File: config.mk
export PLATFORM = ihp-sg13g2
export DESIGN_NAME = alu_rr_sequencer
export DESIGN_NICKNAME = d
export VERILOG_FILES = /design/src/rtl/alu_rr_sequencer.sv
export SDC_FILE = /design/constraint.sdc
export NUM_CORES = 1
export LEC_CHECK = 0
export BUFFER_PORTS_ARGS = -buffer_cell sg13g2_buf_4
export CAP_MARGIN = 20
export CORE_MARGIN = 17
export CORE_UTILIZATION = 30
export CTS_BUF_LIST = sg13g2_buf_4 sg13g2_buf_8
export DETAILED_ROUTE_END_ITERATION = 10
export MAX_ROUTING_LAYER = Metal4
export PLACE_DENSITY = 0.52
export SYNTH_ARGS = -nofsm -noshare
export SYNTH_HDL_FRONTEND = slang
export SYNTH_SLANG_ARGS = --single-unit
File: constraint.sdc
create_clock -name clock -period 2.4 [get_ports clock]
set_clock_uncertainty 0.1 [all_clocks]
set_input_delay 0.36 -clock clock [delete_from_list [all_inputs] [get_ports clock]]
set_output_delay 0.36 -clock clock [all_outputs]
set_load 0.03 [all_outputs]
File: src/rtl/alu_rr_sequencer.sv
// Hardwired control sequencer for register-register ALU instructions: fetch (T0-T2) then
// execute (T3-T5), driving datapath bus enables, load enables, memory strobes and ALU opcode.
module alu_rr_sequencer #(
  parameter logic [4:0]  MAX_RTYPE_OP = 5'd10,
  parameter logic [4:0]  INC_OP       = 5'b11111,
  parameter int unsigned CNT_W        = 16
) (
  input  logic             clock,
  input  logic             clear,
  input  logic             start,
  input  logic             run,
  input  logic             mem_rdy,
  input  logic [31:0]      ir_in,
  output logic             PCout,
  output logic             MARin,
  output logic             PCin,
  output logic             IncPC,
  output logic             Read,
  output logic             MDRin,
  output logic             MDRout,
  output logic             IRin,
  output logic             Yin,
  output logic             ZlowIn,
  output logic             Zlowout,
  output logic [15:0]      Rout,
  output logic [15:0]      Rin,
  output logic [4:0]       alu_op,
  output logic             busy,
  output logic             done,
  output logic             illegal,
  output logic [CNT_W-1:0] instr_count
);

  typedef enum logic [2:0] {
    StIdle, StT0, StT1, StT2, StT3, StT4, StT5, StFault
  } state_e;

  state_e           state_q;
  logic             t1_first_q;
  logic [4:0]       op_q;
  logic [3:0]       ra_q;
  logic [3:0]       rc_q;
  logic [CNT_W-1:0] cnt_q;

  logic [4:0] ir_op;
  logic [3:0] ir_ra;
  logic [3:0] ir_rb;
  logic [3:0] ir_rc;
  logic       ir_legal;
  logic       unused_ir;

  assign ir_op     = ir_in[31:27];
  assign ir_ra     = ir_in[26:23];
  assign ir_rb     = ir_in[22:19];
  assign ir_rc     = ir_in[18:15];
  assign ir_legal  = (ir_op <= MAX_RTYPE_OP);
  assign unused_ir = ^ir_in[14:0];

  always_ff @(posedge clock) begin
    if (clear) begin
      state_q    <= StIdle;
      t1_first_q <= 1'b0;
      op_q       <= '0;
      ra_q       <= '0;
      rc_q       <= '0;
      cnt_q      <= '0;
    end else begin
      // Marks the first T1 cycle so PC is reloaded exactly once per fetch.
      t1_first_q <= (state_q == StT0);
      unique case (state_q)
        StIdle:  if (start || run) state_q <= StT0;
        StT0:    state_q <= StT1;
        StT1:    if (mem_rdy) state_q <= StT2;
        StT2:    state_q <= StT3;
        StT3: begin
          op_q    <= ir_op;
          ra_q    <= ir_ra;
          rc_q    <= ir_rc;
          state_q <= ir_legal ? StT4 : StFault;
        end
        StT4:    state_q <= StT5;
        StT5: begin
          cnt_q   <= cnt_q + {{(CNT_W-1){1'b0}}, 1'b1};
          state_q <= run ? StT0 : StIdle;
        end
        StFault: state_q <= StFault;
        default: state_q <= StIdle;
      endcase
    end
  end

  always_comb begin
    PCout   = 1'b0;
    MARin   = 1'b0;
    PCin    = 1'b0;
    IncPC   = 1'b0;
    Read    = 1'b0;
    MDRin   = 1'b0;
    MDRout  = 1'b0;
    IRin    = 1'b0;
    Yin     = 1'b0;
    ZlowIn  = 1'b0;
    Zlowout = 1'b0;
    Rout    = '0;
    Rin     = '0;
    alu_op  = '0;
    busy    = 1'b0;
    done    = 1'b0;
    illegal = 1'b0;
    unique case (state_q)
      StT0: begin
        busy   = 1'b1;
        PCout  = 1'b1;
        MARin  = 1'b1;
        IncPC  = 1'b1;
        ZlowIn = 1'b1;
        alu_op = INC_OP;
      end
      StT1: begin
        busy    = 1'b1;
        Zlowout = 1'b1;
        PCin    = t1_first_q;
        Read    = 1'b1;
        MDRin   = 1'b1;
      end
      StT2: begin
        busy   = 1'b1;
        MDRout = 1'b1;
        IRin   = 1'b1;
      end
      // IR has only just been loaded, so Rb is decoded straight from ir_in here.
      StT3: begin
        busy = 1'b1;
        if (ir_legal) begin
          Rout = 16'h0001 << ir_rb;
          Yin  = 1'b1;
        end
      end
      StT4: begin
        busy   = 1'b1;
        Rout   = 16'h0001 << rc_q;
        alu_op = op_q;
        ZlowIn = 1'b1;
      end
      StT5: begin
        busy    = 1'b1;
        Zlowout = 1'b1;
        Rin     = 16'h0001 << ra_q;
        done    = 1'b1;
      end
      StFault: illegal = 1'b1;
      default: ;
    endcase
  end

  assign instr_count = cnt_q;

endmodule

# Word-level counts from Yosys, hierarchy flattened
# Cells that the tools add are included.
# Widths: inputs -> output; s select.
totals:
  regBits: 33
  inputBits: 37
  output_inout_bits: 67
  wordCells: 46
op_classes:
  addsub: 1
  magnitude_cmp: 1
  mux: 20
  reduce_logical: 6
  shifts: 3
  eq_ne: 9
op_table:
  columns: ["cell", "count"]
  rows:
  - ["$shl 1x4->16 const A", 3]
  - ["$mux 16", 2]
  - ["$pmux 16 s2", 1]
  - ["$pmux 3 s8", 1]
  - ["$add 16x1->16 const B", 1]
  - ["$eq 3x3->1 const B", 4]
  - ["$mux 1", 12]
  - ["$pmux 5 s2", 1]
  - ["$eq 3x2->1 const B", 2]
  - ["$mux 3", 2]
  - ["$reduce_or 6->1", 1]
  - ["$le 5x4->1 const B", 1]
  - ["$ne 2x2->1 const B", 2]
  - ["$reduce_or 2->1", 2]
  - ["$eq 3x1->1 const B", 1]
  - ["$logic_not 3->1", 1]
  - ["$mux 2", 1]
  - ["$reduce_and 2->1", 1]
  - ["$logic_or 1x1->1", 1]

# Depth between registers and ports, before layout
# Gate-level depths: netlist of run 1.
depth:
  depth_word: 3
  depth_mapped: 6
  depth_no_buf: 4

# Worst setup path before layout of run 1
# OpenSTA, ideal clock, no wires.
synth_path:
  kind: "input to output"
  startpoint: "in ir_in[28]"
  endpoint: "out Rout[14]"
  stages: 4
  required_ns: 1.940
  arrival_ns: 1.176
  n_path_buf: 0
  setup_slack_ns: 0.764
  cell_sequence: "a21o_1 a21oi_1 nand4_1 o21ai_1"
synth_between:
  elab_chain_cells: 3
synth_lines:
  columns: ["item", "line", "text"]
  rows:
  - ["from (decl)", "13", "input logic [31:0] ir_in,"]
  - ["$le 5x4->1", "56", "assign ir_legal = (ir_op <= MAX_RTYPE_OP);"]
  - ["$mux 16", "134", "if (ir_legal) begin"]
  - ["$pmux 16 s2", "110", "unique case (state_q)"]
  - ["to (decl)", "25", "output logic [15:0] Rout,"]
# No other way between the ends.

# Worst setup path in the final report of run 1
layout_path:
  startpoint: "in ir_in[28]"
  endpoint: "out Rout[10]"
# The elaborated chain is that of the path after synthesis.

==> results of run 1 <==
-- cells in the mapped netlist, drive strengths merged, types with 4 or more instances --
| library cell | n | area share |
|---|---|---|
| buf | 15 | 0.034 |
| nand2 | 48 | 0.093 |
| nor3 | 16 | 0.042 |
| nor2 | 33 | 0.065 |
| dfrbpq | 33 | 0.43 |
| a21oi | 25 | 0.060 |
| nand3b | 6 | 0.020 |
| mux2 | 4 | 0.019 |
| nand4 | 4 | 0.012 |
| nand2b | 7 | 0.017 |
| xnor2 | 8 | 0.031 |
| nor2b | 13 | 0.031 |
| nand3 | 9 | 0.022 |
| inv | 18 | 0.026 |
| o21ai | 21 | 0.051 |
-- report_power, final --
part / switching (W) / total [W] / internal, W
logic: 0.000140 / 0.000241 / 0.000102
clock network: 0.000140 / 0.000286 / 0.000146
registers: 0.0000125 / 0.000780 / 0.000767
-- cells by family (layout without fill, tap and decap cells) --
| logic type | count (synthesis) | count (layout) |
|---|---|---|
| buffers and inverters | 33 | 135 |
| AND/OR/NAND/NOR | 149 | 149 |
| other | 1 | 33 |
| flip-flops | 33 | 33 |
| XOR/XNOR | 8 | 8 |
| AO/OA/AOI/OAI | 47 | 47 |
| multiplexers | 4 | 4 |
-- cell type report --
cell class / instances / share of cell area
clock buffer: 9 / 0.0242
clock inverter: 7 / 0.00705
inverter: 18 / 0.0181
multi-input combinational: 208 / 0.353
sequential: 33 / 0.299
tie: 33 / 0.0443
timing repair buffer: 101 / 0.254
-- through the flow --
stage | cells | hold slack [ns] | total power (W)
2_1_floorplan | 307 | 0.178 | 0.000926
3_3_place_gp | 393 | 0.187 | 0.00103
3_5_place_dp | 393 | 0.192 | 0.00103
4_1_cts | 409 | 0.171 | 0.00133
5_1_grt | 409 | 0.156 | 0.00137
6_report | 409 | 0.183 | 0.00131
-- worst paths after layout --
kind              start              end  slack (ns)  depth (start not counted)
max reg2reg  state_q[0]  instr_count[12]        0.84                          6
min               clear       state_q[2]        0.18                          2
max           ir_in[28]         Rout[10]        0.51                          6
min reg2reg     op_q[4]          op_q[4]        0.20                          2
-- layout by cell type, fill, tap and decap left out, drive strengths merged --
master / Yosys / final
buf: 15 / 110
nand2: 48 / 48
dfrbpq: 33 / 33
tiehi: 1 / 33
nor2: 33 / 33
inv: 18 / 25
a21oi: 25 / 25
o21ai: 21 / 21
nor3: 16 / 16
nor2b: 13 / 13
nand3: 9 / 9
xnor2: 8 / 8
nand2b: 7 / 7
nand3b: 6 / 6
nand4: 4 / 4
mux2: 4 / 4
and2: 3 / 3
nor4: 3 / 3
or2: 2 / 2
or3: 2 / 2
and3: 1 / 1
a21o: 1 / 1
or4: 1 / 1
and4: 1 / 1
-- registers in the layout, summed over array words and instances (netlist names) --
register     cells
instr_count     16
state_q          3
t1_first_q       1
op_q             5
ra_q             4
rc_q             4
-- per-layer routing --
layer | vias to the layer above | GRT usage | part of all wire
Metal3 | 18 | 0.0901 | 0.41
Metal2 | 859 | 0.150 | 0.57
Metal5 | - | - | 0
Metal1 | 1164 | - | -
Metal4 | 0 | 0 | 0.012
==> out/results.env, run 1 <==
PLACEDINSTANCEAREA_UM2=5230
WELL_TAP_COUNT=0
LAYOUT_SETUP_WS_NS=0.514
CRITICAL-PATH-TOP-DELAY-FAMILY='compound AO/OA/AOI/OAI gates'
DIE_WIDTH_UM=146
METAL2_LENGTH_MM=4.92
FF_LATCH_AREA_UM2=1620
DPL_WORST_SLACK_NS=0.483
TIMING.MAX_SLEW.REL_SLACK=0.877
TRITONCTS.NUM_BUFFERS=9
NUMCLOCKSINKS=33
CTS_HOLD_REPAIR.BUFFERS=0
SYNTHSIMPLEGATEAREAFRAC=0.343
FP.COREAREA_UM2=12200
DIE_HEIGHT_UM=146
REPORT.FINAL.HOLD_VIOL_COUNT=0
WORSTSETUPSTARTPOINTTYPE='primary input'
WORST_PATH_SLOWEST_CELL='nand4_1'
GRT_MAX_DEGREE=9
YS_SEQ_AREA_FRAC=0.430
INITIAL_CORE_UTIL=0.308
TRITONCTS_CLOCK_TREE='done'
CRITPATHKIND='in -> out'
RSZ0062_AT_GRT='false'
FIN_CRIT_NS=1.89
MAXSLEWVIOLCOUNT=0
DRT_PRE_ANTENNA_ITERS=4
MULTI_INPUT_AREA_UM2=1910
FIN_UTIL=0.443
SETUP_VIOL_COUNT_FINAL=0
ROUTED_WIRELENGTH_MM=8.58
FIN_AREA_UM2=5400
PLACEMENTROWS=29
VDD_IR_DROP_MAX_uV=6190
FILLCELLCOUNT=794
FINAL_NETS=441
MAX_CLOCK_FREQ_GHz=0.530
CAP_VIOLATIONS=0
CRITPATHARRIVALTIME_NS=1.43
SYNTH_AREA_UM2=3760
POST_CTS_RESIZED=0
COMMONEST_REGISTER_CELL_AFTER_SYNTHESIS='dfrbpq_1'
GRT.OVERFLOW.TOTAL=0
MAX_STAGE_DELAY_NS=0.30
VIA_PER_INST=4.99
ANTENNA_FOUND_INITIAL=0
CP_MAX_FO=6
CELLLEAKAGEPOWER_nW=450
POST_ROUTE_CELLS_DRIVE_ABOVE_1_SHARE=0.247
SYNTH.FF_LATCH_COUNT=33
WIRE_PER_INST_UM=21.0
GRT_PASS1_VIAS=2210
SYNTH_COMB_AREA_LEADER='simple AND/OR/NAND/NOR gates'
POST_SYNTHESIS_CELL_COUNT=275
FANOUT_VIOLATIONS=0
NUM_ANTENNA_CELLS=0
CRITICAL_PATH.CELL_CHAIN='buf_4 -> a21o_1 -> a21oi_1 -> nand4_1 -> o21ai_1 -> buf_4'
DIE_AREA_UM2=21300
CLK_ROOT_BUFFER_CELL='buf_4'
POWER.DENSITY_CELL_AREA_nW_PER_UM2=242
SYN2LAYOUT_AREA_GROWTH_PCT=43.8
WL_METAL4_UM=102
RUN_STATUS='finished clean'
ENDPOINT_KIND='output port'
SYNTH-COMPOUND-AREA-SHARE=0.114
SYNTH.AREA.MUX_SHARE=0.0193
METAL3_LENGTH_MM=3.56
ROUTED-VIA-COUNT=2041
CLOCK_SLEW_AT_REPORTED_PATH_FFS_NS=0.04
GRT_UTIL_ALL_LAYERS=0.0810
FIRST_PASS_GRT_WIRE_LENGTH_MM=14.0
SYNTH.AVG_CELL_AREA_UM2=13.7
HOLD_CLASS='in -> reg'
SYNTH_WARNINGS=1
CTS_MAX_PATH_BUFFERS=2
TOP_LEVEL_PORTS=104
PLACE.GP.CONGESTION=0.660
DRT_ITER0_MARKERS=118
PORT_BUFFERS=88
CRIT_PATH_FREQUENT_CELL='buf_4'
POSTCTSSETUPREPAIRBUFS=0
HPWLAFTERDP_MM=7.16
TRANSITION_TIME_AT_THE_PIN_WITH_THE_LEAST_SLEW_MARGIN_NS=0.309
INSERTION_DELAY_NS=0.23
RATIO_OF_FINAL_MINIMUM_PERIOD_TO_CLOCK_PERIOD=0.786
WORST_ENDPOINT_REQUIRED_TIME_NS=1.94
CRITPATHBUFINV=2
CLOCK_TREE.HTREE_LEVEL_COUNT=3
YS_TYPES=29
TOTALNEGATIVESETUPSLACK_NS=0
SYNTH_XOR_XNOR_AREA_SHARE=0.0309
NUMBER_OF_NETS_STILL_FAILING_ANTENNA_CHECKS_AFTER_ROUTING=0
DRC_ERRORS=0
No activity file was read; power rests on OpenSTA's default activity.
==> run 2: changes to the inputs <==
ABC_AREA = 1   (was unset)
PLACE_DENSITY = 0.54   (was 0.52)
clock period = 1.5 ns   (was 2.4 ns; I/O delays follow)
==> out/results.env, run 2 <==
RUN_STATUS='finished clean'
NUM_ANTENNA_CELLS=0  # unchanged
YS_TYPES=24  # -17%
CRITPATHKIND='reg -> out'
FINAL_COMMON_CELL='buf_4'
DRC_ERRORS=0  # unchanged
CRITPATHARRIVALTIME_NS=1.14  # -0.29 ns
RATIO_OF_FINAL_MINIMUM_PERIOD_TO_CLOCK_PERIOD=0.974
DIE_HEIGHT_UM=144  # -1.2%
DIE_AREA_UM2=20800  # -2.4%
CTS_MAX_PATH_BUFFERS=2  # unchanged
DRT_PRE_ANTENNA_ITERS=4  # unchanged
CTS_HOLD_REPAIR.BUFFERS=0  # unchanged
MAX_STAGE_DELAY_NS=0.21  # -0.09 ns
CAP_VIOLATIONS=0  # unchanged
WELL_TAP_COUNT=0  # unchanged
REGTOREGSTARTPOINT='instr_count[1]'
CLK_ROOT_BUFFER_CELL='buf_4'
WORST_PATH_SLOWEST_CELL='dfrbpq_2'
GRT_PASS1_VIAS=2220  # +0.45%
MAXSLEWVIOLCOUNT=0  # unchanged
SYNTH_COMMONEST_CELLS='inv_1 (35), dfrbpq_1 (33), o21ai_1 (32)'
WORSTSETUPSTARTPOINTTYPE='flop'
SYNTH.FF_LATCH_COUNT=33  # unchanged
TRITONCTS.NUM_BUFFERS=9  # unchanged
YS_SEQ_AREA_FRAC=0.444  # +0.0137
INITIAL_CORE_UTIL=0.314  # +0.00656
COMMONEST_REGISTER_CELL_AFTER_SYNTHESIS='dfrbpq_1'
LAYOUT_SETUP_WS_NS=0.0385  # -0.475 ns
ENDPOINT_KIND='output port'
SYNTH_AREA_UM2=3640  # -3.1%
ANTENNA_FOUND_INITIAL=0  # unchanged
CELLLEAKAGEPOWER_nW=385  # -14%
TRANSITION_TIME_AT_THE_PIN_WITH_THE_LEAST_SLEW_MARGIN_NS=0.234  # -0.0744 ns
NUMCLOCKSINKS=33  # unchanged
FINAL_CELL_MIX='buf_4 (99), buf_1 (49), inv_1 (40)'
CRITICAL_PATH.CELL_CHAIN='inv_2 -> nor2_2 -> nand2_2 -> nor2b_2 -> buf_8 -> nand4_1 -> o21ai_1 -> buf_4'
SETUP_VIOL_COUNT_FINAL=0  # unchanged
PLACEMENTROWS=28  # -3.4%
POST_SYNTHESIS_CELL_TYPE_WITH_THE_LARGEST_COMBINED_AREA='dfrbpq_1'
FINAL_NETS=476  # +7.9%
GRT_UTIL_ALL_LAYERS=0.0829  # +0.00193
INSERTION_DELAY_NS=0.22  # about the same
ROUTED-VIA-COUNT=2258  # +11%
SYNTH.MOST_COMMON_CELL='inv_1'
DIE_WIDTH_UM=144  # -1.2%
RSZ0062_AT_GRT='true'
DRT_ITER0_MARKERS=95  # -19%
POST_SYNTHESIS_CELL_COUNT=269  # -2.2%
HOLD_PATH.STARTPOINT='clear'
SYN2LAYOUT_AREA_GROWTH_PCT=60.4
CP_MAX_FO=6  # unchanged
MAX_CLOCK_FREQ_GHz=0.684
POST_ROUTE_CELLS_DRIVE_ABOVE_1_SHARE=0.333  # +0.0864
SYNTH_WARNINGS=1  # unchanged
WORST_ENDPOINT_REQUIRED_TIME_NS=1.17  # -0.77 ns
SYNTH_TOP_CELLS_BY_AREA='dfrbpq_1 (44%), o21ai_1 (8.0%), nor3_1 (6.0%), inv_1 (5.2%), nor2_1 (5.2%)'
FIRST_PASS_GRT_WIRE_LENGTH_MM=14.0  # +0.42%
VDD_IR_DROP_MAX_uV=6520  # +5.4%
CLOCK_TREE.HTREE_LEVEL_COUNT=3  # unchanged
TOTALNEGATIVESETUPSLACK_NS=0  # unchanged
TIMING.MAX_SLEW.REL_SLACK=0.907  # +0.0297
PORT_BUFFERS=88  # unchanged
FP.COREAREA_UM2=11600  # -5.1%
POWER.DENSITY_CELL_AREA_nW_PER_UM2=388  # +60%
ROUTED_WIRELENGTH_MM=9.66  # +13%
FANOUT_VIOLATIONS=0  # unchanged
FIN_CRIT_NS=1.46
NUMBER_OF_NETS_STILL_FAILING_ANTENNA_CHECKS_AFTER_ROUTING=0  # unchanged
PLACEDINSTANCEAREA_UM2=5230  # -0.10%
GRT_MAX_DEGREE=9  # unchanged
HPWLAFTERDP_MM=7.50  # +4.8%
SYNTH_LARGEST_TYPE_AREA_FRACTION=0.444  # +0.0137
HOLD_CLASS='in -> reg'
VIA_PER_INST=5.09  # +1.9%
CLOCK_SLEW_AT_REPORTED_PATH_FFS_NS=0.04  # about the same
CRITICAL_PATH.STARTPOINT='state_q[2]'
REPORT.FINAL.HOLD_VIOL_COUNT=0  # unchanged
SYNTH.AVG_CELL_AREA_UM2=13.5  # -0.93%
TRITONCTS_CLOCK_TREE='done'
FIN_AREA_UM2=5840  # +8.1%
WIRE_PER_INST_UM=21.8  # +3.7%
LARGEST_REGISTER_FFS=16  # unchanged
DPL_WORST_SLACK_NS=0.0340  # -0.449 ns
TOP_LEVEL_PORTS=104  # unchanged
GRT.OVERFLOW.TOTAL=0  # unchanged
PLACE.GP.CONGESTION=0.641  # -2.9%
## run 2: cell count changes in the layout (fill, tap and decap cells not counted), moves of 7 or more
cell / previous run / this run
nor3_1: 14 / 22
nand2_1: 48 / 9
nand3_1: 9 / 20
xnor2_1: 8 / 1
buf_1: 13 / 49
nor2b_1: 13 / 3
nor4_2: 1 / 11
nand2_2: 0 / 8
nor2_1: 32 / 22
o21ai_1: 21 / 32
inv_1: 25 / 40
## run 2: what timing repair did
action                                  in CTS  in global routing
gates resized for setup                      9                 26
hold endpoints to repair                     0                  0
pin swaps                                    2                 10
endpoints found under the setup margin      40                 39
setup buffers                                1                 28
## run 2: worst paths after layout
kind,cells after the start,end,slack (ns)
worst max-delay path,8,Rout[0],0.04
worst min-delay path,2,instr_count[13],0.07
worst max register to register,13,instr_count[8],0.05
worst min register to register,2,op_q[3],0.19
## run 2: metrics by stage
stage | total power (W) | instances | hold slack, ns | utilization
6_report | 0.00227 | 444 | 0.0660 | 0.504
5_1_grt | 0.00238 | 444 | 0.0550 | 0.504
4_1_cts | 0.00226 | 416 | 0.0589 | 0.469
3_5_place_dp | 0.00179 | 399 | 0.187 | 0.451
3_3_place_gp | 0.00178 | 399 | 0.184 | 0.451
2_1_floorplan | 0.00158 | 301 | 0.169 | -
## run 2: worst max-delay path, delay by kind of cell, from the launching register on
kind                   cells  cell delay [ns]
AND/OR/NAND/NOR            4             0.32
buffers and inverters      3             0.30
flip-flops                 1             0.21
AO/OA/AOI/OAI              1             0.08
## run 2: cells by family after synthesis
kind of cell	synth area share
DFF	0.444
AOI/OAI and AO/OA	0.133
xor gates and xnor gates	0.00399
other	0.00199
buffers and inverters	0.0887
and+or+nand+nor	0.328
## run 2: final cells by class
class	count	area, um2
tie	33	240
multi-input combinational	182	1850
inverter	36	201
clock inverter	7	38.1
fill	741	5740
clock buffer	9	131
sequential	33	1630
timing repair buffer	144	1750
## run 2: where the power goes
part / switching (W) / internal (W)
Sequential: 0.0000282 / 0.00127
Clock: 0.000224 / 0.000234
Combinational: 0.000312 / 0.000193
Total: 0.000564 / 0.00170
## run 2: layer usage
layer / up-vias / GRT usage / wire length, um
Metal1: 1258 / - / -
Metal2: 988 / 0.149 / 5550
Metal3: 12 / 0.0952 / 4080
Metal4: 0 / 0 / 30
Metal5: - / - / 0
==> run 3: changes to the inputs <==
CORE_ASPECT_RATIO = 1.25   (was unset)
==> out/results.env, run 3 (same netlist as run 2, synthesis figures left out) <==
RUN_STATUS='finished clean'
FIN_UTIL=0.485  # -0.0192
CLOCK_SLEW_AT_REPORTED_PATH_FFS_NS=0.04  # about the same
FINAL_CELL_MIX='buf_4 (100), buf_1 (46), inv_1 (39)'
GRT_UTIL_ALL_LAYERS=0.0846  # +0.00167
DIE_HEIGHT_UM=157  # +9.0%
HOLD_PATH.STARTPOINT='clear'
CRITICAL-PATH-TOP-DELAY-FAMILY='buffers and inverters'
SYN2LAYOUT_AREA_GROWTH_PCT=57.8
INITIAL_CORE_UTIL=0.307  # -0.00693
FINAL_COMMON_CELL='buf_4'
TRITONCTS.NUM_BUFFERS=9  # unchanged
CRIT_PATH_FREQUENT_CELL='buf_4'
NUMCLOCKSINKS=33  # unchanged
FF2FF_PATH_DEPTH=10  # -3
TRANSITION_TIME_AT_THE_PIN_WITH_THE_LEAST_SLEW_MARGIN_NS=0.221  # -0.0133 ns
CRITICAL_PATH.CELL_CHAIN='buf_1 -> buf_4 -> nand3_1 -> buf_2 -> o21ai_1 -> buf_4'
CLOCK_TREE.HTREE_LEVEL_COUNT=3  # unchanged
GRT.OVERFLOW.TOTAL=0  # unchanged
REGISTER_TO_REGISTER_SETUP_SLACK_NS=0.06  # about the same
FINAL_NETS=474  # -0.42%
FIRST_PASS_GRT_WIRE_LENGTH_MM=14.1  # +0.72%
REGTOREGSTARTPOINT='instr_count[0]'
HOLD_CLASS='in -> reg'
MAX_CLOCK_FREQ_GHz=0.686  # +0.32%
CRITPATHKIND='reg -> out'
VDD_IR_DROP_MAX_uV=3910  # -40%
NUMBER_OF_NETS_STILL_FAILING_ANTENNA_CHECKS_AFTER_ROUTING=0  # unchanged
DRC_ERRORS=0  # unchanged
RSZ0062_AT_GRT='true'
PLACEMENTROWS=32  # +14%
ROUTED_WIRELENGTH_MM=9.25  # -4.2%
POST_ROUTE_CELLS_DRIVE_ABOVE_1_SHARE=0.324  # -0.00980
WIRE_PER_INST_UM=20.9  # -3.8%
HOLD_WS_NS=0.0444  # -0.0216 ns
MAX_STAGE_DELAY_NS=0.21  # about the same
VIA_PER_INST=5.12  # +0.72%
WORSTSETUPSTARTPOINTTYPE='flop'
SETUP_VIOL_COUNT_FINAL=0  # unchanged
GRT_MAX_DEGREE=9  # unchanged
DIE_AREA_UM2=20800  # +0.22%
CP_MAX_FO=8  # +2
LARGEST_REGISTER_FFS=16  # unchanged
DIE_WIDTH_UM=133  # -8.1%
FP.COREAREA_UM2=11800  # +2.3%
HPWLAFTERDP_MM=7.52  # +0.26%
GRT_PASS1_VIAS=2277  # +2.6%
MAXSLEWVIOLCOUNT=0  # unchanged
WL_METAL4_UM=97  # +220%
CTS_MAX_PATH_BUFFERS=2  # unchanged
PORT_BUFFERS=88  # unchanged
ENDPOINT_KIND='output port'
CAP_VIOLATIONS=0  # unchanged
WORST_PATH_SLOWEST_CELL='dfrbpq_2'
ANTENNA_FOUND_INITIAL=0  # unchanged
CLK_ROOT_BUFFER_CELL='buf_4'
WORST_ENDPOINT_REQUIRED_TIME_NS=1.17  # about the same
CRITPATHARRIVALTIME_NS=1.13  # about the same
TRITONCTS_CLOCK_TREE='done'
WELL_TAP_COUNT=0  # unchanged
PLACE.GP.CONGESTION=0.682  # +6.4%
RATIO_OF_FINAL_MINIMUM_PERIOD_TO_CLOCK_PERIOD=0.971  # -0.00309
CRITPATHBUFINV=4  # +1
METAL2_LENGTH_MM=5.19  # -6.5%
METAL3_LENGTH_MM=3.96  # -2.8%
FIN_CRIT_NS=1.46  # -0.00463 ns
FILLCELLCOUNT=757  # +2.2%
NUM_ANTENNA_CELLS=0  # unchanged
DRT_ITER0_MARKERS=107  # +13%
CELLLEAKAGEPOWER_nW=408  # +5.9%
REG2REG_TO='instr_count[15]'
WORSTHOLDENDPOINT='instr_count[8]'
TIMING.MAX_SLEW.REL_SLACK=0.912  # +0.00530
TIMING.HOLD.WORST_PATH_DEPTH=2  # unchanged
TOP_LEVEL_PORTS=104  # unchanged
INSERTION_DELAY_NS=0.22  # about the same
REPORT.FINAL.HOLD_VIOL_COUNT=0  # unchanged
DRT_PRE_ANTENNA_ITERS=4  # unchanged
POWER.DENSITY_CELL_AREA_nW_PER_UM2=392  # +1.1%
ROUTED-VIA-COUNT=2264  # +0.27%
FANOUT_VIOLATIONS=0  # unchanged
run 3: changes by cell type in the layout (fill, tap and decap cells not counted), sizes merged:
| cell | previous run | this run |
|---|---|---|
| buf | 153 | 151 |
run 3: worst reg2reg max path, delay by kind of cell, from the launching register on:
kind | cells | stage delay (ns)
buffers and inverters | 1 | 0.10
flip-flops | 1 | 0.19
AND/OR/NAND/NOR | 9 | 0.93
run 3: layer usage:
layer	track usage	vias to the layer above	part of all wire
Metal5	-	-	0
Metal4	0	0	0.010
Metal3	0.0906	24	0.43
Metal2	0.161	980	0.56
Metal1	-	1260	-
run 3: metrics by stage:
| stage | setup WS [ns] | TNS [ns] | std cells | cell area [um2] | power, W |
|---|---|---|---|---|---|
| floorplan | 0.00357 | 0 | 301 | 3880 | 0.00158 |
| global placement | 0.0353 | 0 | 401 | 5240 | 0.00178 |
| detailed placement | 0.0334 | 0 | 401 | 5240 | 0.00178 |
| CTS | 0.00470 | 0 | 423 | 5490 | 0.00226 |
| global route | -0.0708 | -0.910 | 442 | 5750 | 0.00236 |
| finish | 0.0431 | 0 | 442 | 5750 | 0.00225 |
run 3: worst max-delay path by stage:
stage	endpoint	cells past startpoint	slack, ns	startpoint
CTS	Rout[12]	8	0.005	state_q[2]
global placement	Rout[8]	8	0.04	ir_in[28]
detailed placement	Rout[12]	8	0.03	ir_in[28]
finish	Rout[11]	6	0.04	state_q[2]
floorplan	Rin[0]	4	0.004	state_q[1]
global route	Rout[8]	8	-0.07	state_q[2]
run 3: power breakdown:
part           total [W]  internal [W]  switching (W)
registers        0.00130       0.00127      0.0000244
logic           0.000502      0.000195       0.000307
clock network   0.000453      0.000233       0.000220
total            0.00225       0.00170       0.000551
run 3: final cells by class:
cell class / count / area (um2) / area share
multi-input combinational: 182 / 1810 / 0.315
timing repair buffer: 142 / 1700 / 0.296
sequential: 33 / 1620 / 0.283
tie: 33 / 240 / 0.0417
inverter: 36 / 203 / 0.0354
clock buffer: 9 / 131 / 0.0227
clock inverter: 7 / 38.1 / 0.00663
run 3: what timing repair did:
action / CTS / global route
hold buffers: 0 / 0
gates resized for setup: 9 / 18
endpoints found under the setup margin: 40 / 47
setup buffers: 6 / 19
pin swaps: 4 / 11
